### src/rtl/regb_fifo_pkg.sv
// Shared helpers for the register-based FIFO: count width and parameter checks.
package regb_fifo_pkg;

    // Width needed to hold a fill level of 0..depth inclusive.
    function automatic int cnt_w(input int depth);
        return $clog2(depth + 1);
    endfunction

    // Legal parameter set: at least two entries, thresholds inside the fill range.
    function automatic bit params_ok(input int depth, input int af_thresh, input int ae_thresh);
        return (depth >= 2) && (af_thresh >= 1) && (af_thresh <= depth) &&
               (ae_thresh >= 0) && (ae_thresh < depth);
    endfunction

endpackage

### src/rtl/regb_fifo_ext_if.sv
// Producer/consumer bundle for regb_fifo_ext.
// Handshake: a word moves in on a clock edge where shift_in is high and the
// FIFO is not full (or is full but shift_out is also high); a word moves out
// on an edge where shift_out is high and the FIFO is not empty. out is the
// head word whenever empty is low (first-word fall-through), zero otherwise.
interface regb_fifo_ext_if #(
    parameter int WIDTH = 4,
    parameter int DEPTH = 5
);
    import regb_fifo_pkg::*;

    logic                      shift_in;
    logic [WIDTH-1:0]          in;
    logic                      shift_out;
    logic [WIDTH-1:0]          out;
    logic                      flush;
    logic                      clr_err;
    logic                      full;
    logic                      empty;
    logic                      almost_full;
    logic                      almost_empty;
    logic [cnt_w(DEPTH)-1:0]   count;
    logic                      overflow;
    logic                      underflow;

    modport master (
        output shift_in, in, shift_out, flush, clr_err,
        input  out, full, empty, almost_full, almost_empty, count, overflow, underflow
    );

    modport slave (
        input  shift_in, in, shift_out, flush, clr_err,
        output out, full, empty, almost_full, almost_empty, count, overflow, underflow
    );

endinterface

### src/rtl/regb_fifo_ptr.sv
// Modulo-DEPTH pointer with increment enable and synchronous clear.
module regb_fifo_ptr #(
    parameter int DEPTH = 5,
    parameter int PW    = $clog2(DEPTH)
) (
    input  logic          clk,
    input  logic          res,
    input  logic          i_clr,
    input  logic          i_inc,
    output logic [PW-1:0] o_ptr
);
    localparam logic [PW-1:0] LAST = PW'(DEPTH - 1);

    logic [PW-1:0] r_ptr;

    // Advance by one on i_inc, wrapping explicitly at DEPTH-1 (DEPTH need not be 2^n).
    always_ff @(posedge clk) begin
        if (res || i_clr) begin
            r_ptr <= '0;
        end else if (i_inc) begin
            r_ptr <= (r_ptr == LAST) ? '0 : r_ptr + PW'(1);
        end
    end

    assign o_ptr = r_ptr;

endmodule

### src/rtl/regb_fifo_ext.sv
// Flop-based FIFO with fill level, programmable almost flags, flush,
// sticky overflow/underflow and read-during-full pass-through.
module regb_fifo_ext #(
    parameter int WIDTH     = 4,
    parameter int DEPTH     = 5,
    parameter int AF_THRESH = DEPTH - 1,
    parameter int AE_THRESH = 1
) (
    input  logic             clk,
    input  logic             res,
    regb_fifo_ext_if.slave   bus
);
    import regb_fifo_pkg::*;

    localparam int CW = cnt_w(DEPTH);
    localparam int PW = $clog2(DEPTH);

    if (!params_ok(DEPTH, AF_THRESH, AE_THRESH)) begin : g_bad_params
        $error("regb_fifo_ext: illegal DEPTH/AF_THRESH/AE_THRESH combination");
    end

    logic [WIDTH-1:0] r_mem [DEPTH];
    logic [CW-1:0]    r_count;
    logic             r_overflow;
    logic             r_underflow;
    logic [PW-1:0]    w_wr_ptr;
    logic [PW-1:0]    w_rd_ptr;
    logic             w_full;
    logic             w_empty;
    logic             w_wr_en;
    logic             w_rd_en;
    logic             w_ovf_ev;
    logic             w_unf_ev;

    assign w_full  = (r_count == CW'(DEPTH));
    assign w_empty = (r_count == '0);

    // Flush masks every shift request; a full FIFO still accepts a write
    // when the head is leaving in the same cycle.
    assign w_wr_en  = !bus.flush && bus.shift_in && (!w_full || bus.shift_out);
    assign w_rd_en  = !bus.flush && bus.shift_out && !w_empty;
    assign w_ovf_ev = !bus.flush && bus.shift_in && w_full && !bus.shift_out;
    assign w_unf_ev = !bus.flush && bus.shift_out && w_empty;

    regb_fifo_ptr #(.DEPTH(DEPTH), .PW(PW)) u_wr_ptr (
        .clk   (clk),
        .res   (res),
        .i_clr (bus.flush),
        .i_inc (w_wr_en),
        .o_ptr (w_wr_ptr)
    );

    regb_fifo_ptr #(.DEPTH(DEPTH), .PW(PW)) u_rd_ptr (
        .clk   (clk),
        .res   (res),
        .i_clr (bus.flush),
        .i_inc (w_rd_en),
        .o_ptr (w_rd_ptr)
    );

    // Storage write; contents are never cleared since out is masked when empty.
    always_ff @(posedge clk) begin
        if (!res && w_wr_en) begin
            r_mem[w_wr_ptr] <= bus.in;
        end
    end

    // Fill level: simultaneous accepted read and write leave it unchanged.
    always_ff @(posedge clk) begin
        if (res || bus.flush) begin
            r_count <= '0;
        end else if (w_wr_en && !w_rd_en) begin
            r_count <= r_count + CW'(1);
        end else if (w_rd_en && !w_wr_en) begin
            r_count <= r_count - CW'(1);
        end
    end

    // Sticky error flags; a new error event beats clr_err in the same cycle.
    always_ff @(posedge clk) begin
        if (res) begin
            r_overflow  <= 1'b0;
            r_underflow <= 1'b0;
        end else begin
            r_overflow  <= (r_overflow  && !bus.clr_err) || w_ovf_ev;
            r_underflow <= (r_underflow && !bus.clr_err) || w_unf_ev;
        end
    end

    assign bus.out          = w_empty ? '0 : r_mem[w_rd_ptr];
    assign bus.full         = w_full;
    assign bus.empty        = w_empty;
    assign bus.almost_full  = (r_count >= CW'(AF_THRESH));
    assign bus.almost_empty = (r_count <= CW'(AE_THRESH));
    assign bus.count        = r_count;
    assign bus.overflow     = r_overflow;
    assign bus.underflow    = r_underflow;

endmodule

### src/flat_wrapper.sv
// flat-port wrapper written by rule: the top's interface ports become plain ports
module regb_fifo_ext_flat import regb_fifo_pkg::*;
#(
    parameter int WIDTH     = 4,
    parameter int DEPTH     = 5,
    parameter int AF_THRESH = DEPTH - 1,
    parameter int AE_THRESH = 1
)
  (clk, res, bus_shift_in, bus_in, bus_shift_out, bus_flush, bus_clr_err, bus_out, bus_full, bus_empty, bus_almost_full, bus_almost_empty, bus_count, bus_overflow, bus_underflow);
  regb_fifo_ext_if #(.WIDTH(WIDTH), .DEPTH(DEPTH)) bus_i ();
  input  logic clk;
  input  logic res;
  input wire logic [$bits(bus_i.shift_in)-1:0] bus_shift_in;
  input wire logic [$bits(bus_i.in)-1:0] bus_in;
  input wire logic [$bits(bus_i.shift_out)-1:0] bus_shift_out;
  input wire logic [$bits(bus_i.flush)-1:0] bus_flush;
  input wire logic [$bits(bus_i.clr_err)-1:0] bus_clr_err;
  output wire logic [$bits(bus_i.out)-1:0] bus_out;
  output wire logic [$bits(bus_i.full)-1:0] bus_full;
  output wire logic [$bits(bus_i.empty)-1:0] bus_empty;
  output wire logic [$bits(bus_i.almost_full)-1:0] bus_almost_full;
  output wire logic [$bits(bus_i.almost_empty)-1:0] bus_almost_empty;
  output wire logic [$bits(bus_i.count)-1:0] bus_count;
  output wire logic [$bits(bus_i.overflow)-1:0] bus_overflow;
  output wire logic [$bits(bus_i.underflow)-1:0] bus_underflow;
  assign bus_i.shift_in = bus_shift_in;
  assign bus_i.in = bus_in;
  assign bus_i.shift_out = bus_shift_out;
  assign bus_i.flush = bus_flush;
  assign bus_i.clr_err = bus_clr_err;
  assign bus_out = bus_i.out;
  assign bus_full = bus_i.full;
  assign bus_empty = bus_i.empty;
  assign bus_almost_full = bus_i.almost_full;
  assign bus_almost_empty = bus_i.almost_empty;
  assign bus_count = bus_i.count;
  assign bus_overflow = bus_i.overflow;
  assign bus_underflow = bus_i.underflow;
  regb_fifo_ext #(.WIDTH(WIDTH), .DEPTH(DEPTH), .AF_THRESH(AF_THRESH), .AE_THRESH(AE_THRESH)) u_core (.clk(clk), .res(res), .bus(bus_i));
endmodule
### config.mk
export PLATFORM = asap7
export DESIGN_NAME = regb_fifo_ext_flat
export DESIGN_NICKNAME = d
export VERILOG_FILES = /design/src/rtl/regb_fifo_pkg.sv /design/src/rtl/regb_fifo_ext_if.sv /design/src/rtl/regb_fifo_ptr.sv /design/src/rtl/regb_fifo_ext.sv /design/src/flat_wrapper.sv
export SDC_FILE = /design/constraint.sdc
export NUM_CORES = 1
export LEC_CHECK = 0
export BUFFER_PORTS_ARGS = -buffer_cell BUFx2_ASAP7_75t_R
export CAP_MARGIN = 20
export CORE_MARGIN = 1.2
export CORE_UTILIZATION = 62
export CORNER = TC
export DETAILED_ROUTE_END_ITERATION = 10
export HOLD_SLACK_MARGIN = 5.0
export PLACE_DENSITY = 0.86
export SYNTH_ARGS = -nofsm -noshare
export SYNTH_HDL_FRONTEND = slang
export SYNTH_SLANG_ARGS = --single-unit
### constraint.sdc
# times in ps, capacitances in fF
create_clock -name clk -period 615 [get_ports clk]
set_input_delay 123 -clock clk [delete_from_list [all_inputs] [get_ports clk]]
set_output_delay 123 -clock clk [all_outputs]
set_load 2 [all_outputs]
; ---- Word-level counts from Yosys, hierarchy flattened
; Memories as Yosys holds them, arrays and structs flattened. A register that Yosys moved wholly into a read port is not among the register bits.
; Cells that the tools add are included.
[classes]
add_sub_neg = 4
order_cmp = 2
eq_ne = 3
mux = 9
n_reduce_logical = 26
[op_table]
columns = op, n
row1 = two-way mux 3 bit, 6
row2 = logical AND 1 bit, 12
row3 = "adder 3 x 1 -> 3 bit, second input constant", 3
row4 = "equality test 3 bit, second input constant", 3
row5 = zero test 1 bit, 8
row6 = logical OR 1 bit, 4
row7 = two-way mux 4 bit, 1
row8 = ">= comparator 3 bit, second input constant", 1
row9 = "less-or-equal comparator 3 x 1 -> 1 bit, second input constant", 1
row10 = zero test 3 bit, 1
row11 = "subtractor 3 x 1 -> 3 bit, second input constant", 1
row12 = two-way mux 1 bit, 2
row13 = nonzero test 2 bit, 1
[totals]
register_bits = 11
ram_bits = 20
inputBits = 10
out_inout_bits = 13
elab_cells = 50
memories = 1
[mem_list]
columns = memory, depth, width, rd, rd_ports_with_merged_regs, wr, line
row1 = u_core.r_mem, 5, 4, 1, 1, 1, regb_fifo_ext.sv:22  ; logic [WIDTH-1:0] r_mem [DEPTH];

; ---- Logic depth before layout (Yosys ltp)
[depth]
word_depth = 8
ltp_mapped = 7

; ---- By module
; Synthesis repeated with hierarchy kept, for this count alone.
[hier_totals]
hier_cells = 199
area_unflattened_um2 = 24.830
[modules_own_cells]
columns = module, instances, cells_per_inst, area_per_inst_um2
row1 = regb_fifo_ext, 1, 163, 19.873
row2 = regb_fifo_ptr, 2, 18, 2.479

; ---- Worst setup path before layout
; No wires, ideal clock.
[synth_timing]
kind = register to output
from = reg with a tool-made name
to = out bus_out[2]
arrival_time_ps = 225.6
t_required_ps = 492.0
path_slack_ps = 266.4
path_stages_with_launch = 7
path_cell_list = DFFHQNx1 > BUFx2 > BUFx2 > NAND2x1 > OA211x2 > OR3x1 > OA211x2
[synth_rtl]
columns = item, line
row1 = "end, declared", flat_wrapper.sv:18  ; output wire logic [$bits(bus_i.out)-1:0] bus_out;

==> implementation parameters <==
Parameter                              Value

Run
  Max-cap check violation count ... 0

Setup path
  Worst flop-to-flop path startpoint ... u_core.bus.count[0]$_SDFFE_PP0P_
  Destination of the critical timing path ... bus_out[3]
  Buf/Inv on CP ... 1
  Critical path launch point type ... register
  Data required, critical path ... 492 ps
  Stages on worst setup path ... 5
  Category of the critical setup timing path ... reg -> out
  Delay contributed by the slowest stage of the critical path ... 112 ps
  Critical-path top delay cell ... DFFHQNx1
  Crit path capture type ... output port
  Worst Path Max Fanout ... 16
  R2R depth ... 5
  Arrival time at the worst endpoint ... 312 ps
  Reg2Reg Setup Slack ... 327 ps
  Ordered cell list for the critical path ... NAND2x1 > OA211x2 > OR3x1 > OA211x2 > BUFx2
  Crit-path leading delay family ... flip-flops
  End of the worst register-to-register path ... u_core.r_mem[4][1]$_DFFE_PP_
  Cell occurring most often along the worst timing path ... OA211x2

Clock tree
  Number of buffers added for setup after CTS ... 0
  Maximum buffer depth of the clock tree ... 2
  TritonCTS buffer count ... 5
  Hold bufs inserted after CTS ... 0
  Number of sinks on the clock net ... 34
  Number of gates resized after CTS ... 0
  Cell at the root of the clock tree ... BUFx2
  Clock tree from TritonCTS ... done
  Clock network latency to the later pin of the worst-skew pair ... 52 ps
  CTS clock-pin slew for the worst setup and hold paths ... 34 ps
  CTS H-Tree Depth ... 2

Floorplan
  Io pins ... 23
  Floorplan Core Area ... 36.9 um2
  Chip Width ... 8.66 um
  Effective utilization at floorplan ... 0.660
  Die height ... 8.66 um
  Die footprint ... 75.1 um2
  Count of standard-cell rows ... 22

Pwr
  Cell area power density ... 5490 nW/um2
  Worst IR drop on VDD ... 2320 uV
  Overall power consumption ... 0.000151 W
  Leakage ... 25.3 nW

Synthesis
  Flops & latches, synth ... 34
  Number of different library cells in the post-synthesis netlist ... 27
  Sequential element share of the synthesized area ... 0.407
  Cell accounting for the most synthesized area ... DFFHQNx1
  Share of Yosys cell area claimed by the top area cell type ... 0.407
  Synth area leaders ... DFFHQNx1, NAND2x1, OA21x2
  Synthesis warning total ... 1
  Post-Syn Area ... 24.3 um2
  Number of nets produced by synthesis ... 207
  Syn_area_per_cell ... 0.124 um2
  Count of mapped cells out of synthesis ... 197

Global routing
  M4 demand-to-capacity share in global routing ... 0.0231
  Via count of the first global-routing pass ... 1556
  Maximum number of pins on one net before global-route repair ... 17
  M2 track demand over resource ... 0.167
  Fraction of M3 tracks used by global routing ... 0.126
  Global route overflow ... 0
  GRT Max-Usage Layer ... M2
  First-pass GRT wire length ... 691 um
  GR Util All Layers ... 0.0688

Timing
  Worst hold slack ... 65.1 ps
  Hold Fails Final Rpt ... 0
  Maximum achievable frequency ... 2300 MHz
  Ratio of final minimum period to clock period ... 0.707
  Endpoints failing setup ... 0
  Slew of the pin with the lowest slew margin ... 132 ps
  Final slew viol count ... 0
  Setup repair after global routing missed its margin ... false
  Final min period ... 435 ps
  Normalized max-slew margin ... 0.588
  Accumulated negative setup slack ... 0 ps
  Post-route clock skew ... 4.24 ps

Place
  Weighted congestion at the end of routability-driven global placement ... 0.515
  Standard cell area after detailed placement ... 26.4 um2
  Dpl hpwl ... 314 um
  Buffers added on ports ... 22

Drt
  Post-route M2 wirelength ... 177 um
  Detailed-route DRC error count ... 0
  DRT iter0 DRCs ... 29
  Number of detailed-routing iterations run before antenna repair ... 4
  Via/cell ratio ... 6.61
  Final Routed Wirelength ... 412 um
  Routed vias ... 1718
  Sum of M4 wire segment lengths after detailed routing ... 34 um
  WL M3 ... 186 um
  Routed Antenna Nets ... 0
  Mean routed wirelength per cell ... 1.58 um

Final layout
  Most frequent cells in the layout ... DFFHQNx1, NAND2x1, INVx1
  Finished Cell Area ... 27.5 um2
  Area growth from synthesis to layout ... 13.1%
  Fill cell count ... 179
  Most common cell after layout, fill and taps aside ... DFFHQNx1
  Final design utilization ... 0.746
  # diodes ... 0
  Layout cell share with drive strength beyond 1 ... 0.347
  Total Nets Final ... 225

Status
  Result of the run ... finished clean

Hold path
  Hold Path Class ... reg -> reg
-- how the worst min path moves through the flow --
stage | from | end | slack (ps) | cells past startpoint
4_1_cts | u_core.r_mem[3][0]$_DFFE_PP_ | u_core.r_mem[3][0]$_DFFE_PP_ | 65 | 2
3_3_place_gp | u_core.bus.overflow$_SDFF_PP0_ | u_core.bus.overflow$_SDFF_PP0_ | 65 | 3
3_5_place_dp | u_core.r_mem[3][0]$_DFFE_PP_ | u_core.r_mem[3][0]$_DFFE_PP_ | 66 | 2
5_1_grt | u_core.r_mem[4][1]$_DFFE_PP_ | u_core.r_mem[4][1]$_DFFE_PP_ | 66 | 2
6_report | u_core.r_mem[4][1]$_DFFE_PP_ | u_core.r_mem[4][1]$_DFFE_PP_ | 65 | 2
2_1_floorplan | u_core.r_mem[1][0]$_DFFE_PP_ | u_core.r_mem[1][0]$_DFFE_PP_ | 64 | 2
-- synth_stat cells (all sizes together) --
master,n
XNOR2,3
OA211,12
OA21,21
DFFHQN,34
AOI211,2
AOI22,1
OA33,1
OR4,7
AND4,1
NOR2,5
AO21,8
AND2,6
AND3,5
NAND2,32
OR3,11
OAI21,2
OR5,2
INV,31
AO32,2
BUF,11
-- flip-flops by register name, summed over array words and instances, names as in the netlist, named ones only --
| name | count |
|---|---|
| u_core.r_mem | 20 |
| u_core.bus.overflow | 1 |
| u_core.bus.count | 3 |
| u_core.u_rd_ptr.o_ptr | 3 |
| u_core.u_wr_ptr.o_ptr | 3 |
| u_core.bus.underflow | 1 |
-- worst register-to-register path, stage by stage (launching register included) --
cell	delay, ps
DFFHQNx1	86
NOR2x1	23
AND3x1	40
OR5x1	81
NAND2x1	24
OA21x2	24
-- power breakdown --
part           internal, W  switching, W
clock network    0.0000341     0.0000231
registers        0.0000708    0.00000352
logic            0.0000116    0.00000801
-- cell type report --
class	count	area, um2	area share
clock buffers	8	1.12	0.0408
inverters	31	1.39	0.0503
multi-input cells	121	12.2	0.444
flip-flops and latches	34	9.91	0.360
well taps	44	1.28	0.0466
repair buffers	22	1.60	0.0583
-- layer usage --
| layer | part of all wire | vias up |
|---|---|---|
| M4 | 0.083 | 17 |
| M3 | 0.45 | 104 |
| M5 | 0.032 | 0 |
| M7 | 0 | - |
| M6 | 0 | 0 |
| M2 | 0.43 | 908 |
| M1 | - | 689 |
-- logic make-up after synthesis --
family	Yosys count	synth area share
buffers and inverters	42	0.0905
and+or+nand+nor	69	0.261
AOI/OAI and AO/OA	49	0.220
xor gates and xnor gates	3	0.0210
DFF	34	0.407
-- per-stage QoR --
step	std cells	setup slack [ps]
floorplan	197	266
finish	260	180
global placement	252	249
global route	260	171
detailed placement	252	243
CTS	260	181
Note: power is estimated with default switching activity, not from simulation.
